[src/rtl/vram_tile_write_scheduler_if.sv]
// Bus bundle between the MCU decoder / fill requester, the write scheduler and
// the write port of vram_tile_memory.
interface vram_tile_write_scheduler_if #(
    parameter int ADDR_W     = 15,
    parameter int DATA_W     = 16,
    parameter int FIFO_DEPTH = 16
);
    localparam int LVL_W = $clog2(FIFO_DEPTH) + 1;

    logic              cpu_wr_valid;
    logic              cpu_wr_ready;
    logic [ADDR_W-1:0] cpu_wr_addr;
    logic [DATA_W-1:0] cpu_wr_data;
    logic              fill_start;
    logic [ADDR_W-1:0] fill_base;
    logic [ADDR_W:0]   fill_count;
    logic [DATA_W-1:0] fill_data;
    logic              fill_ready;
    logic              fill_busy;
    logic              gate_en;
    logic              blank;
    logic [LVL_W-1:0]  fifo_level;
    logic              write_enable;
    logic [ADDR_W-1:0] write_addr;
    logic [DATA_W-1:0] write_data;

    modport master (
        output cpu_wr_valid, cpu_wr_addr, cpu_wr_data,
        output fill_start, fill_base, fill_count, fill_data,
        output gate_en, blank,
        input  cpu_wr_ready, fill_ready, fill_busy, fifo_level,
        input  write_enable, write_addr, write_data
    );

    modport slave (
        input  cpu_wr_valid, cpu_wr_addr, cpu_wr_data,
        input  fill_start, fill_base, fill_count, fill_data,
        input  gate_en, blank,
        output cpu_wr_ready, fill_ready, fill_busy, fifo_level,
        output write_enable, write_addr, write_data
    );
endinterface

[src/rtl/vram_tile_write_scheduler.sv]
// Owns the vram_tile_memory write port: queues MCU pixel-pair writes in a FIFO and
// runs a bulk fill engine, committing one write per cycle only inside the write window.
module vram_tile_write_scheduler #(
    parameter int ADDR_W     = 15,
    parameter int DATA_W     = 16,
    parameter int FIFO_DEPTH = 16
) (
    input logic                        clk,
    input logic                        reset,
    vram_tile_write_scheduler_if.slave bus
);
    localparam int PTR_W = $clog2(FIFO_DEPTH);
    localparam int LVL_W = PTR_W + 1;

    typedef enum logic [1:0] {IDLE, DRAIN, FILL} state_t;

    state_t            state_q, state_d;
    logic [ADDR_W-1:0] fifo_addr_mem [FIFO_DEPTH];
    logic [DATA_W-1:0] fifo_data_mem [FIFO_DEPTH];
    logic [PTR_W-1:0]  wr_ptr_q, wr_ptr_d;
    logic [PTR_W-1:0]  rd_ptr_q, rd_ptr_d;
    logic [LVL_W-1:0]  level_q, level_d;
    logic [ADDR_W-1:0] fill_addr_q, fill_addr_d;
    logic [ADDR_W:0]   fill_rem_q, fill_rem_d;
    logic [DATA_W-1:0] fill_data_q, fill_data_d;
    logic              write_en_q, write_en_d;
    logic [ADDR_W-1:0] write_addr_q, write_addr_d;
    logic [DATA_W-1:0] write_data_q, write_data_d;

    logic window;
    logic fifo_empty;
    logic fifo_full;
    logic push;
    logic pop;
    logic fill_issue;
    logic fill_ready;

    assign window     = !bus.gate_en || bus.blank;
    assign fifo_empty = (level_q == '0);
    assign fifo_full  = (level_q == LVL_W'(FIFO_DEPTH));
    assign push       = bus.cpu_wr_valid && bus.cpu_wr_ready;

    assign bus.cpu_wr_ready = !reset && !fifo_full;
    assign bus.fill_ready   = fill_ready;
    assign bus.fill_busy    = (state_q == FILL);
    assign bus.fifo_level   = level_q;
    assign bus.write_enable = write_en_q;
    assign bus.write_addr   = write_addr_q;
    assign bus.write_data   = write_data_q;

    // The head entry may be popped straight from IDLE so an MCU write reaches the
    // memory port two cycles after acceptance; a pop that empties the FIFO lands in IDLE.
    always_comb begin
        state_d      = state_q;
        pop          = 1'b0;
        fill_issue   = 1'b0;
        fill_ready   = 1'b0;
        fill_addr_d  = fill_addr_q;
        fill_rem_d   = fill_rem_q;
        fill_data_d  = fill_data_q;

        case (state_q)
            IDLE: begin
                fill_ready = fifo_empty;
                if (bus.fill_start && fifo_empty && (bus.fill_count != '0)) begin
                    state_d     = FILL;
                    fill_addr_d = bus.fill_base;
                    fill_rem_d  = bus.fill_count;
                    fill_data_d = bus.fill_data;
                end else if (!fifo_empty) begin
                    state_d = DRAIN;
                    pop     = window;
                end
            end
            DRAIN: begin
                pop = window && !fifo_empty;
            end
            FILL: begin
                if (window) begin
                    fill_issue  = 1'b1;
                    fill_addr_d = fill_addr_q + 1'b1;
                    fill_rem_d  = fill_rem_q - 1'b1;
                    if (fill_rem_q == {{ADDR_W{1'b0}}, 1'b1}) begin
                        state_d = IDLE;
                    end
                end
            end
            default: state_d = IDLE;
        endcase

        wr_ptr_d = push ? wr_ptr_q + 1'b1 : wr_ptr_q;
        rd_ptr_d = pop ? rd_ptr_q + 1'b1 : rd_ptr_q;
        level_d  = level_q + LVL_W'(push) - LVL_W'(pop);

        if ((state_d == DRAIN) && (level_d == '0)) begin
            state_d = IDLE;
        end

        write_en_d   = pop || fill_issue;
        write_addr_d = write_addr_q;
        write_data_d = write_data_q;
        if (pop) begin
            write_addr_d = fifo_addr_mem[rd_ptr_q];
            write_data_d = fifo_data_mem[rd_ptr_q];
        end else if (fill_issue) begin
            write_addr_d = fill_addr_q;
            write_data_d = fill_data_q;
        end
    end

    always_ff @(posedge clk) begin
        if (push) begin
            fifo_addr_mem[wr_ptr_q] <= bus.cpu_wr_addr;
            fifo_data_mem[wr_ptr_q] <= bus.cpu_wr_data;
        end
    end

    // Reset empties the FIFO and aborts any fill in progress.
    always_ff @(posedge clk) begin
        if (reset) begin
            state_q      <= IDLE;
            wr_ptr_q     <= '0;
            rd_ptr_q     <= '0;
            level_q      <= '0;
            fill_addr_q  <= '0;
            fill_rem_q   <= '0;
            fill_data_q  <= '0;
            write_en_q   <= 1'b0;
            write_addr_q <= '0;
            write_data_q <= '0;
        end else begin
            state_q      <= state_d;
            wr_ptr_q     <= wr_ptr_d;
            rd_ptr_q     <= rd_ptr_d;
            level_q      <= level_d;
            fill_addr_q  <= fill_addr_d;
            fill_rem_q   <= fill_rem_d;
            fill_data_q  <= fill_data_d;
            write_en_q   <= write_en_d;
            write_addr_q <= write_addr_d;
            write_data_q <= write_data_d;
        end
    end
endmodule

[src/flat_wrapper.sv]
// flat-port wrapper written by rule: the top's interface ports become plain ports
module vram_tile_write_scheduler_flat 
#(
    parameter int ADDR_W     = 15,
    parameter int DATA_W     = 16,
    parameter int FIFO_DEPTH = 16
)
  (clk, reset, bus_cpu_wr_valid, bus_cpu_wr_addr, bus_cpu_wr_data, bus_fill_start, bus_fill_base, bus_fill_count, bus_fill_data, bus_gate_en, bus_blank, bus_cpu_wr_ready, bus_fill_ready, bus_fill_busy, bus_fifo_level, bus_write_enable, bus_write_addr, bus_write_data);
  vram_tile_write_scheduler_if #(.ADDR_W(ADDR_W), .DATA_W(DATA_W), .FIFO_DEPTH(FIFO_DEPTH)) bus_i ();
  input logic clk;
  input logic reset;
  input wire logic [$bits(bus_i.cpu_wr_valid)-1:0] bus_cpu_wr_valid;
  input wire logic [$bits(bus_i.cpu_wr_addr)-1:0] bus_cpu_wr_addr;
  input wire logic [$bits(bus_i.cpu_wr_data)-1:0] bus_cpu_wr_data;
  input wire logic [$bits(bus_i.fill_start)-1:0] bus_fill_start;
  input wire logic [$bits(bus_i.fill_base)-1:0] bus_fill_base;
  input wire logic [$bits(bus_i.fill_count)-1:0] bus_fill_count;
  input wire logic [$bits(bus_i.fill_data)-1:0] bus_fill_data;
  input wire logic [$bits(bus_i.gate_en)-1:0] bus_gate_en;
  input wire logic [$bits(bus_i.blank)-1:0] bus_blank;
  output wire logic [$bits(bus_i.cpu_wr_ready)-1:0] bus_cpu_wr_ready;
  output wire logic [$bits(bus_i.fill_ready)-1:0] bus_fill_ready;
  output wire logic [$bits(bus_i.fill_busy)-1:0] bus_fill_busy;
  output wire logic [$bits(bus_i.fifo_level)-1:0] bus_fifo_level;
  output wire logic [$bits(bus_i.write_enable)-1:0] bus_write_enable;
  output wire logic [$bits(bus_i.write_addr)-1:0] bus_write_addr;
  output wire logic [$bits(bus_i.write_data)-1:0] bus_write_data;
  assign bus_i.cpu_wr_valid = bus_cpu_wr_valid;
  assign bus_i.cpu_wr_addr = bus_cpu_wr_addr;
  assign bus_i.cpu_wr_data = bus_cpu_wr_data;
  assign bus_i.fill_start = bus_fill_start;
  assign bus_i.fill_base = bus_fill_base;
  assign bus_i.fill_count = bus_fill_count;
  assign bus_i.fill_data = bus_fill_data;
  assign bus_i.gate_en = bus_gate_en;
  assign bus_i.blank = bus_blank;
  assign bus_cpu_wr_ready = bus_i.cpu_wr_ready;
  assign bus_fill_ready = bus_i.fill_ready;
  assign bus_fill_busy = bus_i.fill_busy;
  assign bus_fifo_level = bus_i.fifo_level;
  assign bus_write_enable = bus_i.write_enable;
  assign bus_write_addr = bus_i.write_addr;
  assign bus_write_data = bus_i.write_data;
  vram_tile_write_scheduler #(.ADDR_W(ADDR_W), .DATA_W(DATA_W), .FIFO_DEPTH(FIFO_DEPTH)) u_core (.clk(clk), .reset(reset), .bus(bus_i));
endmodule
[config.mk]
export PLATFORM = asap7
export DESIGN_NAME = vram_tile_write_scheduler_flat
export DESIGN_NICKNAME = d
export VERILOG_FILES = /design/src/rtl/vram_tile_write_scheduler_if.sv /design/src/rtl/vram_tile_write_scheduler.sv /design/src/flat_wrapper.sv
export SDC_FILE = /design/constraint.sdc
export NUM_CORES = 1
export LEC_CHECK = 0
export BUFFER_PORTS_ARGS = -buffer_cell BUFx2_ASAP7_75t_R
export CORE_MARGIN = 1
export CORE_UTILIZATION = 45
export CORNER = BC
export DETAILED_ROUTE_END_ITERATION = 8
export PLACE_DENSITY = 0.66
export SYNTH_ARGS = -nofsm -noshare
export SYNTH_HDL_FRONTEND = slang
export SYNTH_SLANG_ARGS = --single-unit
[constraint.sdc]
# times in ps, capacitances in fF
create_clock -name clk -period 290 [get_ports clk]
set_input_delay 58 -clock clk [delete_from_list [all_inputs] [get_ports clk]]
set_output_delay 58 -clock clk [all_outputs]
set_load 10 [all_outputs]
[asap7_excerpts/config.mk]
# Some lines of asap7/config.mk
# The design's config.mk overrides what is set with ?=.
export DONT_USE_CELLS          = *x1p*_ASAP7* *xp*_ASAP7*
export DONT_USE_CELLS          += SDF* ICG*
export IO_PLACER_H             ?= M4
export IO_PLACER_V             ?= M5
export MIN_ROUTING_LAYER       ?= M2
export MIN_CLK_ROUTING_LAYER   ?= M4
export MAX_ROUTING_LAYER       ?= M7
[asap7_excerpts/tech.lef]
# Some lines of asap7/lef/asap7_tech_1x_201209.lef
LAYER M2
  TYPE ROUTING ;
  DIRECTION HORIZONTAL ;
  WIDTH 0.018 ;
  PITCH 0.045 0.036 ;
END M2
LAYER M3
  TYPE ROUTING ;
  DIRECTION VERTICAL ;
  PITCH 0.036 ;
  WIDTH 0.018 ;
END M3
LAYER M4
  TYPE ROUTING ;
  DIRECTION HORIZONTAL ;
  PITCH 0.048 ;
  WIDTH 0.024 ;
END M4
LAYER M5
  TYPE ROUTING ;
  DIRECTION VERTICAL ;
  PITCH 0.048 ;
  WIDTH 0.024 ;
END M5
LAYER M6
  TYPE ROUTING ;
  DIRECTION HORIZONTAL ;
  PITCH 0.064 ;
  WIDTH 0.032 ;
END M6
LAYER M7
  TYPE ROUTING ;
  DIRECTION VERTICAL ;
  PITCH 0.064 ;
  WIDTH 0.032 ;
  TYPE ROUTING ;
  DIRECTION VERTICAL ;
END M7
# Some lines of asap7/lef/asap7sc7p5t_28_R_1x_220121a.lef
SITE asap7sc7p5t
  CLASS CORE ;
  SIZE 0.054 BY 0.270 ;
END asap7sc7p5t
[asap7_excerpts/setRC.tcl]
# Some lines of asap7/setRC.tcl
# kohm/um and fF/um, for estimates until the routed wires are extracted.
set_layer_rc -layer M2 -resistance 4.62311E-02 -capacitance 1.84542E-01
set_layer_rc -layer M3 -resistance 3.63251E-02 -capacitance 1.53955E-01
set_layer_rc -layer M4 -resistance 2.03083E-02 -capacitance 1.89434E-01
set_layer_rc -layer M5 -resistance 1.93005E-02 -capacitance 1.71593E-01
set_layer_rc -layer M6 -resistance 1.18619E-02 -capacitance 1.76146E-01
set_layer_rc -layer M7 -resistance 1.25311E-02 -capacitance 1.47030E-01
set_wire_rc -signal -resistance 3.23151E-02 -capacitance 1.73323E-01
set_wire_rc -clock -resistance 5.13971E-02 -capacitance 1.44549E-01
[asap7_excerpts/cells.lib]
/* Parts of the Liberty data used for synthesis and timing (excerpt, values as in the source).
   Cells: for some kinds of gate, the type with the most instances after synthesis (run 1). It also
   covers part of the worst setup path after synthesis (run 1). Delay tables are given for some arcs
   of that path. Units and nominal conditions, the same in each file, are given once. Other cells,
   attributes and tables are omitted. */
/* asap7/lib/NLDM/asap7sc7p5t_AO_RVT_FF_nldm_211120.lib.gz */
library (asap7sc7p5t_AO_RVT_FF_nldm_211120) {
  delay_model : table_lookup;
  capacitive_load_unit (1,ff);
  leakage_power_unit : "1pW";
  time_unit : "1ps";
  voltage_unit : "1V";
  nom_temperature : 0;
  nom_voltage : 0.77;
  operating_conditions (PVT_0P77V_0C) {
    process : 1;
    temperature : 0;
    voltage : 0.77;
  }
  lu_table_template (delay_template_7x7_x1) {
    variable_1 : input_net_transition;
    variable_2 : total_output_net_capacitance;
  }
  cell (AOI21x1_ASAP7_75t_R) {
    area : 0.11664;
    pin (Y) {
      direction : output;
      function : "(!A1 * !B) + (!A2 * !B)";
      timing () {
        related_pin : "A1";
        timing_sense : negative_unate;
        timing_type : combinational;
        cell_rise (delay_template_7x7_x1) {
          index_1 ("5, 10, 20, 40, 80, 160, 320");
          index_2 ("0.36, 0.72, 1.44, 2.88, 5.76, 11.52, 23.04");
          values ( \
            "5.96814, 7.00437, 8.97875, 12.7661, 20.1556, 34.7842, 63.9627", \
            "6.90835, 8.06032, 10.0689, 13.8955, 21.3279, 36.0135, 65.1987", \
            "8.19471, 9.52115, 11.8893, 16.1288, 23.6446, 38.3999, 67.5834", \
            "10.0914, 11.7436, 14.5985, 19.5889, 28.0893, 42.9824, 72.2318", \
            "12.8026, 14.9031, 18.5292, 24.7752, 35.0048, 51.9836, 82.2085", \
            "16.9301, 19.694, 24.4606, 32.3027, 45.0723, 65.3918, 100.019", \
            "23.0616, 26.7893, 33.0203, 43.1364, 59.5542, 85.3671, 126.967" \
          );
        }
      }
    }
    pin (A1) {
      direction : input;
      capacitance : 1.23979;
      rise_capacitance : 1.22328;
      fall_capacitance : 1.23979;
    }
    pin (A2) {
      direction : input;
      capacitance : 1.08977;
      rise_capacitance : 1.08884;
      fall_capacitance : 1.08977;
    }
    pin (B) {
      direction : input;
      capacitance : 1.24162;
      rise_capacitance : 1.24162;
      fall_capacitance : 1.23913;
    }
  }
}
/* asap7/lib/NLDM/asap7sc7p5t_INVBUF_RVT_FF_nldm_220122.lib.gz */
library (asap7sc7p5t_INVBUF_RVT_FF_nldm_211120) {
  lu_table_template (delay_template_7x7_x1) {
    variable_1 : input_net_transition;
    variable_2 : total_output_net_capacitance;
  }
  cell (BUFx6f_ASAP7_75t_R) {
    area : 0.1458;
    pin (Y) {
      direction : output;
      function : "A";
      timing () {
        related_pin : "A";
        timing_sense : positive_unate;
        timing_type : combinational;
        cell_rise (delay_template_7x7_x1) {
          index_1 ("5, 10, 20, 40, 80, 160, 320");
          index_2 ("2.88, 5.76, 11.52, 23.04, 46.08, 92.16, 184.32");
          values ( \
            "11.1796, 12.8783, 15.8158, 21.211, 31.6714, 52.4367, 93.878", \
            "12.7552, 14.4453, 17.3573, 22.7503, 33.1754, 54.0266, 95.4381", \
            "15.2904, 17.0001, 19.9247, 25.3504, 35.7968, 56.5456, 97.9057", \
            "18.7636, 20.5212, 23.5191, 28.9429, 39.4394, 60.216, 101.649", \
            "23.2679, 25.1298, 28.2278, 33.6601, 44.03, 64.9119, 106.453", \
            "28.7549, 30.8306, 34.1025, 39.6278, 50.11, 70.8639, 112.367", \
            "34.8474, 37.2272, 40.9109, 46.8083, 57.3144, 77.7961, 119.399" \
          );
        }
      }
    }
    pin (A) {
      direction : input;
      capacitance : 1.33316;
      rise_capacitance : 1.33316;
      fall_capacitance : 1.32962;
    }
  }
}
/* asap7/lib/NLDM/asap7sc7p5t_SIMPLE_RVT_FF_nldm_211120.lib.gz */
library (asap7sc7p5t_SIMPLE_RVT_FF_nldm_250407) {
  lu_table_template (delay_template_7x7) {
    variable_1 : input_net_transition;
    variable_2 : total_output_net_capacitance;
  }
  cell (AND2x2_ASAP7_75t_R) {
    area : 0.08748;
    pin (Y) {
      direction : output;
      function : "(A * B)";
      timing () {
        related_pin : "B";
        timing_sense : positive_unate;
        timing_type : combinational;
        cell_fall (delay_template_7x7) {
          index_1 ("5, 10, 20, 40, 80, 160, 320");
          index_2 ("1.44, 2.88, 5.76, 11.52, 23.04, 46.08, 92.16");
          values ( \
            "13.9294, 16.1726, 19.993, 26.9498, 40.448, 67.2566, 120.767", \
            "15.5715, 17.8149, 21.6388, 28.6146, 42.1023, 68.8939, 122.448", \
            "18.7696, 20.9977, 24.8384, 31.8057, 45.2973, 72.1149, 125.675", \
            "23.5796, 25.9486, 29.8863, 36.932, 50.426, 77.243, 130.764", \
            "30.38, 32.9329, 37.0757, 44.2087, 57.7727, 84.57, 138.107", \
            "40.1348, 43.0062, 47.404, 54.7516, 68.3536, 95.1079, 148.678", \
            "54.5025, 57.6843, 62.6229, 70.5026, 84.3015, 110.899, 164.382" \
          );
        }
      }
    }
    pin (A) {
      direction : input;
      capacitance : 0.565527;
      rise_capacitance : 0.565527;
      fall_capacitance : 0.554236;
    }
    pin (B) {
      direction : input;
      capacitance : 0.577011;
      rise_capacitance : 0.576139;
      fall_capacitance : 0.577011;
    }
  }
  cell (NAND2x1_ASAP7_75t_R) {
    area : 0.08748;
    cell_leakage_power : 73.0228;
    leakage_power () {
      value : 73.0228;
    }
    pin (Y) {
      direction : output;
      function : "(!A) + (!B)";
    }
    pin (A) {
      direction : input;
      capacitance : 1.07898;
      rise_capacitance : 1.07898;
      fall_capacitance : 1.04531;
    }
    pin (B) {
      direction : input;
      capacitance : 1.08055;
      rise_capacitance : 1.07894;
      fall_capacitance : 1.08055;
    }
  }
  cell (NOR2x1_ASAP7_75t_R) {
    area : 0.08748;
    cell_leakage_power : 45.8729;
    leakage_power () {
      value : 45.8729;
    }
    pin (Y) {
      direction : output;
      function : "(!A * !B)";
    }
    pin (A) {
      direction : input;
      capacitance : 1.08944;
      rise_capacitance : 1.05275;
      fall_capacitance : 1.08944;
    }
    pin (B) {
      direction : input;
      capacitance : 1.10419;
      rise_capacitance : 1.10419;
      fall_capacitance : 1.10223;
    }
  }
}
/* asap7/lib/NLDM/asap7sc7p5t_SEQ_RVT_FF_nldm_220123.lib */
library (asap7sc7p5t_SEQ_RVT_FF_nldm_220123) {
  cell (DFFHQNx1_ASAP7_75t_R) {
    area : 0.2916;
    leakage_power () {
      value : 150.698;
    }
    pin (QN) {
      direction : output;
      function : "IQN";
    }
    pin (CLK) {
      direction : input;
      capacitance : 0.52201;
      rise_capacitance : 0.517449;
      fall_capacitance : 0.52201;
    }
    pin (D) {
      direction : input;
      capacitance : 0.62135;
      rise_capacitance : 0.62135;
      fall_capacitance : 0.619256;
    }
    ff (IQN,IQNN) {
      clocked_on : "CLK";
      next_state : "!D";
    }
  }
}
# [Yosys cells after proc, flatten, opt, wreduce, memory -nomap -nowiden]
# Memories as Yosys holds them, arrays and structs flattened. A register that Yosys moved wholly into a read port is not among the register bits.
# Index checks and enable logic that the tools add are counted.
[word_totals] latch_bits=0 mem_count=2 register_bits=94 output_inout_bits=40 elab_cells=73 mem_bits_ro=0 mem_bits_rw=496
[op_classes] n_mux=27 mul=0 bitwise=0 n_eq_ne=7 n_div=0 n_addsub=6 n_lt_le_gt_ge=0 n_reduce_logical=21 shift=0
[memory_table] name="u_core.fifo_data_mem" depth=16 width=16 read_ports=1 rd_clocked_by_memory_dff=1 write_ports=1 line="vram_tile_write_scheduler.sv:19" rtl="logic [DATA_W-1:0] fifo_data_mem [FIFO_DEPTH];"
[memory_table] name="u_core.fifo_addr_mem" depth=16 width=15 read_ports=1 rd_clocked_by_memory_dff=1 write_ports=1 line="vram_tile_write_scheduler.sv:18" rtl="logic [ADDR_W-1:0] fifo_addr_mem [FIFO_DEPTH];"
[ops] op="$mux W16" n=4
[ops] op="$mux W15" n=4
[ops] op="$pmux W16 S2" n=1
[ops] op="$pmux W15 S2" n=1
[ops] op="$eq A16 B1 Y1 const B" n=1
[ops] op="$mux W4" n=4
[ops] op="$reduce_bool A16 Y1" n=1
[ops] op="$sub A16 B1 Y16 const B" n=1
[ops] op="$add A15 B1 Y15 const B" n=1
[ops] op="$logic_not A5 Y1" n=2
[ops] op="$add A4 B1 Y4 const B" n=2
[ops] op="$mux W2" n=4
[ops] op="$mux W1" n=7
[ops] op="$logic_and A1 B1 Y1" n=6
[ops] op="$pmux W2 S3" n=1
[ops] op="$add A5 B1 Y5" n=1
[ops] op="$eq A5 B5 Y1 const B" n=1
[ops] op="$sub A5 B1 Y5" n=1
[ops] op="$eq A2 B1 Y1 const B" n=2
[ops] op="$logic_not A1 Y1" n=4
[ops] op="$ne A2 B1 Y1 const B" n=2
[ops] op="$reduce_bool A2 Y1" n=2
[ops] op="$reduce_and A3 Y1" n=1
[ops] op="$eq A2 B2 Y1 const B" n=1
[ops] op="other kinds (5)" n=6

# [Depth between registers and ports, before layout]
# Gate-level depths: netlist (run 1).
[depth] word_depth=9 ltp_mapped=13

# [Worst setup path after synthesis (run 1)]
# OpenSTA, ideal clock, no wires.
[synth_path] path_type="reg-to-reg" from="register u_core.level_q[2], in the netlist u_core.bus.fifo_level[2]" to="register u_core.state_q[0]" synth_period_minus_slack_ps=306.6 path_slack_ps=-16.6 t_required_ps=274.9 setup_ps=15.1 t_arrival_ps=291.4 path_stages_with_launch=14 n_path_buf=1 cell_sequence="DFFHQNx1 BUFx6f AND5x1 AOI211x1 AND2x2 OR2x2 NAND2x1 FAx1 INVx1 OR4x1 OA21x2 XNOR2x2 AOI21x1 OA31x2"
[synth_between] elab_chain_len=9
[synth_lines] element="from (decl)" line="vram_tile_write_scheduler.sv:22" rtl="logic [LVL_W-1:0] level_q, level_d;"
[synth_lines] element="from (signal assigned)" line="vram_tile_write_scheduler.sv:135" rtl="level_q <= level_d;"
[synth_lines] element="$eq A5 B5 Y1 / $logic_not A5 Y1 (equally long branches)" line="vram_tile_write_scheduler.sv:40, vram_tile_write_scheduler.sv:39"
[synth_lines] element="$logic_not A1 Y1 / $logic_and A1 B1 Y1 (equally long branches)" line="vram_tile_write_scheduler.sv:43, vram_tile_write_scheduler.sv:65"
[synth_lines] element="$logic_and A1 B1 Y1, on equally long branches" line="vram_tile_write_scheduler.sv:43, vram_tile_write_scheduler.sv:65"
[synth_lines] element="$logic_and A1 B1 Y1 / $mux W1 (equally long branches)" line="vram_tile_write_scheduler.sv:41, vram_tile_write_scheduler.sv:65"
[synth_lines] element="$add A5 B1 Y5 / $pmux W1 S2 (equally long branches)" line="vram_tile_write_scheduler.sv:93, vram_tile_write_scheduler.sv:62"
[synth_lines] element="$sub A5 B1 Y5" line="vram_tile_write_scheduler.sv:93" rtl="level_d = level_q + LVL_W'(push) - LVL_W'(pop);"
[synth_lines] element="$logic_not A5 Y1" line="vram_tile_write_scheduler.sv:95" rtl="if ((state_d == DRAIN) && (level_d == '0)) begin"
[synth_lines] element="$logic_and A1 B1 Y1" line="vram_tile_write_scheduler.sv:95"
[synth_lines] element="$reduce_or A2 Y1 (no source line)"
[synth_lines] element="to (signal assigned)" line="vram_tile_write_scheduler.sv:132" rtl="state_q <= state_d;"
[synth_lines] element="to (decl)" line="vram_tile_write_scheduler.sv:17" rtl="state_t state_q, state_d;"
# Parallel ways exist; a longest one is shown, timed or not.
# A chain may end at the register's enable or synchronous reset.

# [The excerpt's cells in the synthesized netlist (run 1)]
[synth_cell_usage] cell_type="DFFHQNx1" n=594 area_um2=173.210
[synth_cell_usage] cell_type="NOR2x1" n=426 area_um2=37.266
[synth_cell_usage] cell_type="NAND2x1" n=404 area_um2=35.342
[synth_cell_usage] cell_type="BUFx6f" n=16 area_um2=2.333
[synth_cell_usage] cell_type="AND2x2" n=16 area_um2=1.400
[synth_cell_usage] cell_type="AOI21x1" n=14 area_um2=1.633
[synth_cell_usage] cell_type="types not in the excerpt (37)" n=1823 area_um2=161.532
[synth_cell_usage] cell_type="all cells" n=3293 area_um2=412.716

# [Slew, load and delay along the worst setup path after synthesis (run 1)]
# OpenSTA, ideal clock, no wires.
[synth_path_start] path_type="reg-to-reg" launch_clk_at_ps=0.0
[synth_arcs] cell_type="DFFHQNx1" pins="CLK -> QN" edge_in_out="rise -> rise" input_transition_ps=0.0 fanout=1 output_load_fF=1.33 arc_delay_ps=35.1
[synth_arcs] cell_type="BUFx6f" pins="A -> Y" edge_in_out="rise -> rise" input_transition_ps=16.7 fanout=9 output_load_fF=6.98 arc_delay_ps=16.8
[synth_arcs] cell_type="AND5x1" pins="D -> Y" edge_in_out="rise -> rise" input_transition_ps=10.6 fanout=3 output_load_fF=3.12 arc_delay_ps=36.5
[synth_arcs] cell_type="AOI211x1" pins="B -> Y" edge_in_out="rise -> fall" input_transition_ps=26.2 fanout=8 output_load_fF=4.99 arc_delay_ps=23.3
[synth_arcs] cell_type="AND2x2" pins="B -> Y" edge_in_out="fall -> fall" input_transition_ps=54.6 fanout=3 output_load_fF=3.66 arc_delay_ps=29.6
[synth_arcs] cell_type="OR2x2" pins="A -> Y" edge_in_out="fall -> fall" input_transition_ps=13.9 fanout=2 output_load_fF=1.69 arc_delay_ps=19.1
[synth_arcs] cell_type="NAND2x1" pins="B -> Y" edge_in_out="fall -> rise" input_transition_ps=8.7 fanout=1 output_load_fF=2.24 arc_delay_ps=11.7
[synth_arcs] cell_type="FAx1" pins="B -> CON" edge_in_out="rise -> fall" input_transition_ps=19.2 fanout=3 output_load_fF=2.22 arc_delay_ps=22.5
[synth_arcs] cell_type="INVx1" pins="A -> Y" edge_in_out="fall -> rise" input_transition_ps=40.5 fanout=1 output_load_fF=0.62 arc_delay_ps=11.1
[synth_arcs] cell_type="OR4x1" pins="D -> Y" edge_in_out="rise -> rise" input_transition_ps=13.2 fanout=1 output_load_fF=0.64 arc_delay_ps=13.3
[synth_arcs] cell_type="OA21x2" pins="B -> Y" edge_in_out="rise -> rise" input_transition_ps=7.1 fanout=1 output_load_fF=1.01 arc_delay_ps=15.9
[synth_arcs] cell_type="XNOR2x2" pins="B -> Y" edge_in_out="rise -> fall" input_transition_ps=8.6 fanout=2 output_load_fF=2.34 arc_delay_ps=27.0
[synth_arcs] cell_type="AOI21x1" pins="A1 -> Y" edge_in_out="fall -> rise" input_transition_ps=11.0 fanout=1 output_load_fF=1.16 arc_delay_ps=9.5
[synth_arcs] cell_type="OA31x2" pins="A3 -> Y" edge_in_out="rise -> rise" input_transition_ps=17.2 fanout=1 output_load_fF=0.62 arc_delay_ps=20.2
[synth_path_end] t_arrival_ps=291.4 t_required_ps=274.9 path_slack_ps=-16.6

==> summary.md, run 1 <==
For the final database, setup skew stands at 10.3 ps. In the post-synthesis netlist, the biggest area contributors are DFFHQNx1_ASAP7_75t_R 42%, NOR2x1_ASAP7_75t_R 9.0%, NAND2x1_ASAP7_75t_R 8.6%. Among the stages of the critical path, the cell type that occurs most often is OA21x2_ASAP7_75t_R. The buffer cell driving the clock tree root was BUFx8_ASAP7_75t_R. The logs give 39.9% for the sequential power share and 1040 µm² for the full die area. After Yosys synthesis, and, or, nand and nor cells account for 24.0% of the synthesized area.

For the worst-skew pair, the clock arrives at the later sink with an insertion delay of 82 ps. The run gives 0 ps as the final setup TNS. The I/O pin count was 124; the number of failing hold endpoints at the final stage was 0.

Overall die width: 32.3 µm. In the synthesized netlist the dominant register cell turns out to be DFFHQNx1_ASAP7_75t_R. The number of max-slew violations in the final report was 0; the fraction of registers with async set/reset was 0%.

The tools report the post-placement worst setup slack as 3.44 ps. Sequential cells were found to cover 42.0% of the synthesized design area. The H-tree level count was 1; the final layout net count was 3377. The remaining global-route overflow came out at 0. The flow ran to the end, and the final reports show no timing, DRC or antenna violations.

The number of clock sinks seen by CTS came out at 594. Dividing the detail-routed wire length by the instance count gives 2.36 µm. The area share of the largest cell type after synthesis is 42.0%. The final standard cell count with taps included and fillers excluded is 3593, and the switching share of total power is 32.5%. The tools report the kind of end point of the critical path as a flip-flop. For the maximum VDD drop, the log shows 7.88 mV. The final total power was 0.0109 W. The first detailed-routing pass ran for 4 iterations. For the count of mapped cells out of synthesis, the log shows 3293. Walking the worst path, the cells encountered are BUFx6f, OA211x2, OR3x1, AND3x1, OA21x2, OA21x2.

The last weighted congestion value of the routability-driven placer is 0.549, and the placement row count is 111. The count of buffering cells on the critical path with inverters included is 1. In this run, CTS created clock tree buffers numbering 31.

For the detailed-route wire length, the log shows 8470 µm. After synthesis, the largest family of logic cells by area is compound AO/OA/AOI/OAI gates. Required time of the critical path: 361 ps. For the maximum clock insertion buffer count, the log shows 3.

The top cell types in the final layout, fill and taps aside, are 591 x DFFHQNx1_ASAP7_75t_R, 426 x NOR2x1_ASAP7_75t_R, 403 x NAND2x1_ASAP7_75t_R. The clock network fraction of total power was 21.6%. After detailed routing, the number of remaining DRC violations is 0. Category of the most critical setup path: flip-flop to flip-flop. In this run the power spent charging and discharging nets is 0.00353 W. Internal power comes to 0.00733 W. STA puts the critical path data arrival time at 354 ps. The tools report the maximum number of pins on one net before global-route repair as 137. Leaving out fill and tap cells, the most frequent cell in the layout is DFFHQNx1_ASAP7_75t_R.

Summing every instance area after synthesis gives 413 µm². The repair_antennas step left the layout with diodes totalling 0. TritonCTS built the clock tree. The number of max-cap violations is 0. In this run the worst hold path is classified as input pin to flip-flop. The run gives 45.5% as the initial core utilization. The synthesized netlist devotes 24.4% of its cell area to compound gates. The synthesized netlist devotes 0.0495% of its cell area to adder and majority cells. For the worst slew margin relative to its limit, the log shows 42.1%.

The tools report the number of warnings printed during yosys synthesis as 1. The run gives 23600 as the via count of the first global-routing pass. The floorplan step set the die height to 32.3 µm. Of the available clock period, the critical path in the final layout requires 97.7%. The clock period minus worst slack was 283 ps; the placed wire-length estimate was 5150 µm. Summed over all cells, the static leakage comes to 289 nW. The type of element launching the critical path is a flip-flop.

The fraction of final layout cells with drive strength greater than 1 is 28.7%, and the relative contribution of combinational cells to total power is 38.4%. The area growth from synthesis to layout works out to 5.19%. The synthesis-stage register bit count is 594. The worst path meets setup with 6.53 ps of slack.

The number of nets handed over by synthesis was 3378. The count of antenna-violating nets left after detailed routing was 0. Global routing used 9.52% of the available tracks across all layers.

The instance count after placement with tap cells included was 3510. The average size of a mapped cell is 0.125 µm². Among cell families on the critical path, the largest total delay comes from compound AO/OA/AOI/OAI gates.

The top fanout value on the critical path was 81. Derived from the worst setup path, the maximum achievable clock frequency is 3530 MHz. After clock tree synthesis, the clock-pin slew on the worst setup and hold paths is 17 ps. The xor/xnor share of the synthesized area is 0.350%, and the count of cell types in the netlist is 43. In this design, the stage delay of the slowest critical-path cell is 66 ps. For the pin with the worst max-slew slack, the measured transition is 185 ps. The first global-routing pass estimated 12900 µm of wire.

After filler insertion, the fill cell instance count of the layout stands at 4607. Across all layers, the routed design uses 27100 vias. The per-cell via count in the routed design is 7.54. Setup violations remaining at the end of the flow were counted as 0.

Port buffering added 123 buffers. The power density relative to cell area came out at 25000 nW/µm². The core area was 906 µm².

The first routing iteration left 726 violations. Setup repair after global routing left no endpoint under its margin. The slowest stage of the critical path is the DFFHQNx3_ASAP7_75t_R cell. The cell taking the most area after synthesis was DFFHQNx1_ASAP7_75t_R.
## cells in the mapped netlist, types with 9 or more instances
master	n
BUFx3_ASAP7_75t_R	45
AND2x2_ASAP7_75t_R	16
OAI21x1_ASAP7_75t_R	11
NAND2x1_ASAP7_75t_R	404
OA21x2_ASAP7_75t_R	167
AO21x2_ASAP7_75t_R	107
AO21x1_ASAP7_75t_R	336
DFFHQNx1_ASAP7_75t_R	594
BUFx6f_ASAP7_75t_R	16
OR3x1_ASAP7_75t_R	131
AND3x1_ASAP7_75t_R	87
AO32x1_ASAP7_75t_R	15
BUFx4f_ASAP7_75t_R	11
OA211x2_ASAP7_75t_R	299
BUFx2_ASAP7_75t_R	214
INVx1_ASAP7_75t_R	319
NOR2x1_ASAP7_75t_R	426
AOI21x1_ASAP7_75t_R	14
AND4x1_ASAP7_75t_R	9
## cell type report
type / count / area, µm² / area share, %
multi-input cells: 2089 / 201 / 46.4
flip-flops and latches: 594 / 173 / 39.9
repair buffers: 257 / 23.7 / 5.47
inverters: 319 / 14.0 / 3.23
clock buffers: 50 / 12.8 / 2.95
well taps: 278 / 8.11 / 1.87
clock inverters: 6 / 0.744 / 0.171
## flip-flops by register name, indices dropped and copies added, names as in the netlist, named ones only
name,count
u_core.bus.fifo_level,5
u_core.fill_data_q,16
u_core.fill_rem_q,16
u_core.fifo_data_mem,256
u_core.fill_addr_q,15
u_core.bus.write_data,16
u_core.rd_ptr_q,4
u_core.wr_ptr_q,4
u_core.bus.write_addr,15
u_core.bus.write_enable,1
u_core.fifo_addr_mem,240
u_core.state_q,2
## stage by stage
step / cell area, µm² / utilization (%) / hold WS (ps)
floorplan: 413 / - / 43.0
CTS: 434 / 47.9 / 0.0540
detailed placement: 418 / 46.1 / 44.5
finish: 434 / 47.9 / 7.13
global route: 434 / 47.9 / 0.910
global placement: 418 / 46.1 / 44.6
## metal layers
metal / wire length (µm) / GRT usage, % / up-vias
M6: 0 / 0 / 0
M3: 3900 / 18.6 / 1135
M1: - / - / 10900
M5: 100 / 1.03 / 0
M2: 3740 / 25.1 / 14900
M7: 0 / 0 / -
M4: 720 / 1.60 / 92
## power groups by stage
stage / Clock [W] / Combinational [W] / Sequential, W
floorplan: 0 / 0.00365 / 0.00440
global placement: 0 / 0.00414 / 0.00445
detailed placement: 0 / 0.00414 / 0.00445
CTS: 0.00238 / 0.00417 / 0.00434
global route: 0.00246 / 0.00434 / 0.00436
finish: 0.00235 / 0.00417 / 0.00434
## path summary, 6_finish.rpt
| check | startpoint | end | slack, ps | depth (start not counted) |
|---|---|---|---|---|
| worst min-delay path | bus_cpu_wr_data[13] | u_core.fifo_data_mem[11][13] | 7 | 2 |
| worst min register to register | u_core.fifo_data_mem[7][13] | u_core.fifo_data_mem[7][13] | 45 | 2 |
| worst max register to register | flip-flop | u_core.bus.write_addr[10] | 7 | 6 |
| worst max-delay path | flip-flop | u_core.bus.write_addr[10] | 7 | 6 |
## logic make-up after synthesis
logic type,Yosys count
buffers and inverters,610
adders and majority gates,1
DFF,594
xor gates and xnor gates,9
and+or+nand+nor,1109
AOI/OAI and AO/OA,970
## repair_timing
action | 4_1_cts | 5_1_grt
setup buffers | 1 | 0
hold buffers | 25 | 0
gates cloned | 1 | 0
hold endpoints to repair | 25 | 0
setup endpoints to repair | 1 | 1
resized for setup | 10 | 1
## worst register-to-register path: stages (launching register included)
cell and delay (ps):
DFFHQNx3_ASAP7_75t_R 66, BUFx6f_ASAP7_75t_R 31, OA211x2_ASAP7_75t_R 108, OR3x1_ASAP7_75t_R 22, AND3x1_ASAP7_75t_R 14, OA21x2_ASAP7_75t_R 17, OA21x2_ASAP7_75t_R 16
(Power assumes the default switching activity.)
==> run 2, diff against run 1 <==
--- a/config.mk
+++ b/config.mk
@@ -7,10 +7,10 @@
 export LEC_CHECK = 0
 export BUFFER_PORTS_ARGS = -buffer_cell BUFx2_ASAP7_75t_R
 export CORE_MARGIN = 1
-export CORE_UTILIZATION = 45
+export CORE_UTILIZATION = 56
 export CORNER = BC
 export DETAILED_ROUTE_END_ITERATION = 8
-export PLACE_DENSITY = 0.66
+export PLACE_DENSITY = 0.78
 export SYNTH_ARGS = -nofsm -noshare
 export SYNTH_HDL_FRONTEND = slang
 export SYNTH_SLANG_ARGS = --single-unit
==> run 2 against run 1 <==
  * Total power decreased by 0.80%
  * Fmax decreased by 0.36%
  * Sequential share of layout area increased by 0.19 points
  * Critical path depth is 3 higher
  * Largest cell class unchanged
  * Highest routed layer unchanged
==> summary.md, run 2 (synthesized netlist as in run 1, its figures left out) <==
Setup repair after global routing left no endpoint under its margin. The clock-pin slew of the registers on the worst-case setup and hold paths was 16 ps (about the same); the number of clock buffers inserted by TritonCTS was 30 (-3.2%). The clock period minus worst slack is 284 ps (+1.03 ps). The number of max-cap violations came out at 0 (unchanged).

The initial core utilization is 56.4% (+11 points), and the vertical die dimension is 29.1 µm (-9.7%). Power density relative to cell area: 24900 nW/µm² (-0.31%). The I/O pin count is 124 (unchanged), and the overall die width is 29.1 µm (-9.7%).

Setup-violating endpoint count in the final report: 0 (unchanged). Worst setup margin: 5.50 ps (-1.03 ps). The logs give 100 (-9.9%) for the placement row count and 350 ps (-5 ps) for the data arrival time of the critical path. The run gives 355 ps (-6 ps) as the required time of the critical path. The worst setup path is of the flip-flop to flip-flop kind. For the standby leakage power, the log shows 288 nW (-0.67%). The count of antenna-violating nets left after detailed routing was 0 (unchanged); the maximum VDD drop was 17.5 mV (+120%). The hold path endpoint was u_core.fill_addr_q[2]. The number of flip-flops in the largest register came out at 256 (unchanged). The number of max-slew violations in the final report was 0 (unchanged); the fraction of the cycle the final worst path needs was 98.1% (+0.36 points). The tools report the full die area as 850 µm² (-18%).

The number of DRC markers in iteration 0 came out at 675 (-7.0%). The DRC violations left is 0 (unchanged). The final standard cell count with taps included and fillers excluded is 3560 (-0.92%).

For the placed wire-length estimate, the log shows 5230 µm (+1.6%). The per-cell via count in the routed design was 7.83 (+3.8%); the worst hold slack was 5.53 ps (-1.60 ps). The remaining global-route overflow is 0 (unchanged). The area growth from synthesis to layout is 4.67%.

The top cell types in the final layout, fill and taps aside, are 592 x DFFHQNx1_ASAP7_75t_R, 426 x NOR2x1_ASAP7_75t_R, 404 x NAND2x1_ASAP7_75t_R. The number of cells traversed by the worst hold path is 4 (+2), and the top fanout value on the critical path is 20 (-75%). The first-pass iteration count of the detailed router is 4 (unchanged). The run gives 835 µm (+16%) as the amount of wire on M4 after detailed routing. The worst setup path is captured at a flip-flop. Number of input and output port buffers inserted: 123 (unchanged). The worst reg-to-reg path cell count was 9 (+3); the final layout net count was 3370 (-0.21%). The insertion delay of the later-clocked pin in the worst-skew pair is 82 ps (about the same). The run gives -5.80 ps (-9.24 ps) as the post-placement worst setup slack.

The logs give 52.5% (+10 points) for the worst slew margin relative to its limit and 12800 µm (-0.56%) for the global-route wire length before repair. Largest clock skew in the final design: 11.2 ps (+0.977 ps). The flow ran to the end, and the final reports show no timing, DRC or antenna violations. The M2 wire length is 3210 µm (-14%), and the final core utilization is 59.0% (+11 points). The detailed-route wire length was 8280 µm (-2.2%). The logs give 1 (unchanged) for the H-tree level count and 0.594 (+8.2%) for the last weighted congestion value of the routability-driven placer. The slack of the worst reg-to-reg path came out at 6 ps (about the same). The startpoint identified for the worst register-to-register timing path is u_core.bus.fifo_level[2].

The instance count after placement with tap cells included came out at 3478 (-0.91%). The fill cell instance count of the final layout was 3532 (-23%). The tools report the peak clock frequency supported by timing as 3510 MHz (-0.36%). The logs give 732 µm² (-19%) for the core area and 0 (unchanged) for the count of antenna diodes in the layout.

In this run the clock root is driven by a BUFx8_ASAP7_75t_R. The largest registers in the layout are u_core.fifo_data_mem (256), u_core.fifo_addr_mem (240). The run gives 24800 (+5.4%) as the via count of the first global-routing pass.

The measured slew at the worst slew-check pin is 152 ps (-33.2 ps), and the total M3 wirelength after detailed routing is 4030 µm (+3.3%). For the maximum clock insertion buffer count, the log shows 3 (unchanged). The number of failing hold endpoints at the final stage is 0 (unchanged), and the fraction of final layout cells with drive strength greater than 1 is 28.5% (-0.19 points). STA classifies the critical path startpoint as a flip-flop.

The worst hold path belongs to the class input pin to flip-flop. The register with the highest flop count was u_core.fifo_data_mem. The routed length per instance is 2.33 µm (-1.3%). The startpoint identified for the worst hold timing path is bus_fill_base[2].

The worst register-to-register path ends at u_core.fifo_data_mem[4][4]. TritonCTS built the clock tree. Leaving out fill and tap cells, the most frequent cell in the layout is DFFHQNx1_ASAP7_75t_R. Overall fraction of global-route tracks in use: 11.3% (+1.8 points). For the number of clock sinks seen by CTS, the log shows 594 (unchanged).

The via count of the routed design was 27900 (+2.9%). The run gives 82 (-40%) as the maximum number of pins on one net before global-route repair.
==> run 2: worst max-delay path: stages (launching register included) <==
cell	delay (ps)
DFFHQNx1_ASAP7_75t_R	42
BUFx3_ASAP7_75t_R	22
AND4x2_ASAP7_75t_R	34
AOI211x1_ASAP7_75t_R	23
BUFx3_ASAP7_75t_R	25
AND3x1_ASAP7_75t_R	23
AND3x2_ASAP7_75t_R	35
BUFx6f_ASAP7_75t_R	29
NOR2x1_ASAP7_75t_R	11
AO21x1_ASAP7_75t_R	13
==> run 2: cell type report <==
| class | count | area [µm²] | share of cell area, % |
|---|---|---|---|
| tap | 251 | 7.32 | 1.69 |
| clock inverter | 7 | 0.889 | 0.206 |
| clock buffer | 49 | 12.1 | 2.80 |
| inverter | 319 | 14.0 | 3.25 |
| multi-input combinational | 2089 | 201 | 46.6 |
| timing repair buffer | 251 | 22.9 | 5.31 |
| sequential | 594 | 173 | 40.1 |
==> run 2: report_power, final <==
| group | leakage, nW | internal, W | switching (W) |
|---|---|---|---|
| sequential | 81.5 | 0.00396 | 0.000379 |
| clock | 12.4 | 0.00118 | 0.00110 |
| combinational | 194 | 0.00210 | 0.00206 |
==> run 2: per-layer routing <==
metal  vias up  global-route usage (%)  share of wire, %
M1       10900                       -                 -
M2       15200                    27.9                39
M3        1589                    23.2                49
M4         138                    1.65                10
M5           0                    2.01               2.4
M6           0                       0                 0
M7           -                       0                 0
==> run 2: how the worst max path moves through the flow <==
stage | from | endpoint | slack [ps] | depth (start not counted)
2_1_floorplan | u_core.bus.fifo_level[2] | u_core.state_q[0] | -9 | 13
6_report | u_core.bus.fifo_level[2] | u_core.fifo_data_mem[4][4] | 6 | 9
3_3_place_gp | bus_blank | u_core.state_q[0] | -0.4 | 13
4_1_cts | u_core.state_q[1] | bus_fill_busy | 6 | 6
5_1_grt | u_core.state_q[1] | bus_fill_busy | 4 | 6
3_5_place_dp | bus_blank | u_core.state_q[0] | -6 | 13
==> run 2: repair_timing <==
item                       CTS  global route
hold buffers                22             1
hold endpoints to repair    25             1
cloned                       0             1
setup buffers                2             0
gates resized for setup      7             4
setup endpoints to repair    1             2
==> run 2: through the flow <==
step	power [W]	setup TNS (ps)	cell area, µm²
floorplan	0.00806	-9.19	413
global placement	0.00851	-0.399	417
detailed placement	0.00855	-5.80	417
CTS	0.0108	0	432
global route	0.0110	0	432
finish	0.0108	0	432
==> run 3, diff against run 2 <==
--- a/config.mk
+++ b/config.mk
@@ -10,7 +10,7 @@
 export CORE_UTILIZATION = 56
 export CORNER = BC
 export DETAILED_ROUTE_END_ITERATION = 8
-export PLACE_DENSITY = 0.78
+export PLACE_DENSITY = 0.75
 export SYNTH_ARGS = -nofsm -noshare
 export SYNTH_HDL_FRONTEND = slang
 export SYNTH_SLANG_ARGS = --single-unit
==> run 3 against run 2 <==
  * Core utilization barely moved
  * Non-clock buffer count fell by 1
  * Total power rose by 0.66%
  * Cell count barely moved
  * Sequential share of layout area barely moved
  * Clock power rose by 4%
  * Critical path depth fell by 3
  * Clock skew barely moved
  * Highest routed layer unchanged
==> summary.md, run 3 (synthesized netlist as in run 1, its figures left out) <==
The area growth from synthesis to layout is 4.68% (about the same). The run finished with clean final reports. The detailed-route wire length is 8360 µm (+0.98%).

The tools report the type of element launching the critical path as a flip-flop. Final total power: 0.0108 W (+0.66%). The post-placement cell area was 417 µm² (about the same). Setup-violating endpoint count in the final report: 0 (unchanged).

The tools report the overall fraction of global-route tracks in use as 11.4% (+0.16 points). The clock-pin slew of the registers on the worst-case setup and hold paths came out at 15 ps (about the same). In this run the most critical hold path is launched from bus_fill_count[9].

The tools report the peak clock frequency supported by timing as 3450 MHz (-1.8%). The run gives 4 (unchanged) as the first-pass iteration count of the detailed router. The count of antenna diodes in the layout is 0 (unchanged), and the placement row count is 100 (unchanged).

The number of failing hold endpoints at the final stage came out at 0 (unchanged). The initial core utilization is 56.4% (unchanged), and the last weighted congestion value of the routability-driven placer is 0.562 (-5.5%). For the M2 wire length, the log shows 3300 µm (+2.9%). The worst slew margin relative to its limit came out at 28.4% (-24 points). The power density relative to cell area is 25100 nW/µm² (+0.65%). The end of the worst register-to-register path was u_core.state_q[0]. Global-route wire length before repair: 13100 µm (+1.7%). The top cell types in the final layout, fill and taps aside, are 592 x DFFHQNx1_ASAP7_75t_R, 426 x NOR2x1_ASAP7_75t_R, 404 x NAND2x1_ASAP7_75t_R. The worst reg-to-reg path cell count works out to 12 (+3).

The overall die width is 29.1 µm (unchanged). The worst flop-to-flop path startpoint was u_core.bus.fifo_level[2]. The tools report the remaining global-route overflow as 0 (unchanged). The category of the most critical setup path was flip-flop to primary output. The routed length per instance came out at 2.35 µm (+1.0%). The vertical die dimension is 29.1 µm (unchanged).

The critical path goes through INVx2, BUFx4f, NAND2x1, INVx1, BUFx10, BUFx12f. For the full die area, the log shows 850 µm² (unchanged). The standby leakage power came out at 288 nW (about the same). The highest metal layer with signal wires is M5. The tools report the data arrival time of the critical path as 232 ps (-118 ps).

Per-cell via count in the routed design: 7.82 (-0.11%). Setup repair after global routing left no endpoint under its margin. The largest registers in the layout are u_core.fifo_data_mem (256), u_core.fifo_addr_mem (240). The logs give 18.4 mV (+5.3%) for the maximum VDD drop and 17 ps (+12 ps) for the slack of the worst reg-to-reg path. The required time of the critical path is 232 ps (-123 ps). For hold timing, the worst endpoint is u_core.fill_rem_q[9]. The clock period minus worst slack was 290 ps (+5.35 ps). The via count of the routed design is 27800 (-0.14%). Count of antenna-violating nets left after detailed routing: 0 (unchanged).

Number of flip-flops in the largest register: 256 (unchanged). The tools report the largest clock skew in the final design as 11.3 ps (+0.0482 ps). The tools report the placed wire-length estimate as 5340 µm (+2.0%). The tools report the fill cell instance count of the final layout as 3570 (+1.1%). The tools report the number of clock buffers inserted by TritonCTS as 30 (unchanged). The type of the most critical hold path was input pin to flip-flop.

The H-tree level count was 1 (unchanged); the number of DRC markers in iteration 0 was 707 (+4.7%). The I/O pin count is 124 (unchanged). The amount of wire on M4 after detailed routing is 825 µm (-1.2%), and the number of max-slew violations in the final report is 0 (unchanged). The top fanout value on the critical path is 29 (+45%). The run gives 732 µm² (unchanged) as the core area. The fraction of the cycle the final worst path needs was 99.9% (+1.8 points). The DRC violations left came out at 0 (unchanged). u_core.fifo_data_mem holds more flip-flops than any other register. The number of max-cap violations is 0 (unchanged).

The final layout net count is 3369 (-0.030%), and the maximum number of pins on one net before global-route repair is 61 (-26%). The fraction of final layout cells with drive strength greater than 1 is 28.4% (-0.052 points). The worst setup path is captured at a primary output. The number of clock sinks seen by CTS came out at 594 (unchanged). For the total M3 wirelength after detailed routing, the log shows 4080 µm (+1.1%). The final setup TNS is 0 ps (unchanged). TritonCTS built the clock tree. The total area of multi-input combinational cells is 201 µm² (about the same), and the number of cells traversed by the worst hold path is 4 (unchanged). Via count of the first global-routing pass: 25300 (+1.9%). Post-route cell area: 432 µm² (about the same).

The number of input and output port buffers inserted works out to 123 (unchanged). The run gives 3 (unchanged) as the maximum clock insertion buffer count. The library cell used most frequently in the layout, excluding fill and tap cells, is DFFHQNx1_ASAP7_75t_R. The root buffer cell chosen for the clock tree is BUFx8_ASAP7_75t_R.

Insertion delay of the later-clocked pin in the worst-skew pair: 81 ps (about the same). The total area of sequential cells came out at 173 µm² (unchanged). Among all stages on the critical path, the largest delay is contributed by DFFHQNx1_ASAP7_75t_R.

The measured slew at the worst slew-check pin is 229 ps (+77.0 ps), and the delay of the slowest critical-path stage is 43 ps (about the same).
run 3: changes by cell type in the layout (fill, tap and decap cells not counted), sizes merged:
cell / change
BUF: +1
CKINVDC: -1
INV: -1
run 3: what timing repair did:
item / in CTS / in global routing
setup buffers: 1 / 1
endpoints found under the hold margin: 20 / 0
resized for setup: 8 / 2
setup endpoints to repair: 1 / 1
hold buffers: 20 / 0
run 3: worst max-delay path: cells and delay by family, from the launching register on:
family	cells	cell delay, ps
buf+inv	5	84
flops	1	43
simple gates	1	12
run 3: cell type report:
class	count	area share (%)
clock buffers	51	3.04
clock inverters	5	0.0844
inverters	319	3.24
multi-input cells	2089	46.6
flip-flops and latches	594	40.1
well taps	251	1.69
repair buffers	250	5.22
run 3: worst max-delay path by stage:
stage | start | end | cells after the start
3_5_place_dp | bus_blank | u_core.state_q[0] | 13
2_1_floorplan | u_core.bus.fifo_level[2] | u_core.state_q[0] | 13
6_report | u_core.state_q[1] | bus_fill_busy | 6
3_3_place_gp | bus_blank | u_core.state_q[0] | 13
5_1_grt | u_core.state_q[1] | bus_fill_busy | 6
4_1_cts | u_core.state_q[1] | bus_fill_busy | 6
run 3: where the power goes:
group	switching, W	internal (W)
sequential	0.000387	0.00396
combinational	0.00205	0.00209
clock	0.00108	0.00128
total	0.00351	0.00733
run 3: per-layer routing:
layer	track usage, %	up-vias
M1	-	10900
M2	28.9	15200
M3	23.6	1565
M4	1.43	118
M5	1.62	0
M6	0	0
M7	0	-
run 3: metrics by stage:
stage / util, % / hold slack [ps] / setup slack (ps) / std cells
after floorplan: - / 43.0 / -9.19 / 3293
after global placement: 56.9 / 44.9 / 2.73 / 3481
after detailed placement: 56.9 / 44.8 / 1.96 / 3481
after CTS: 59.0 / 0.362 / 1.25 / 3558
after global routing: 59.0 / 2.32 / 1.42 / 3559
final: 59.0 / 4.03 / 0.156 / 3559
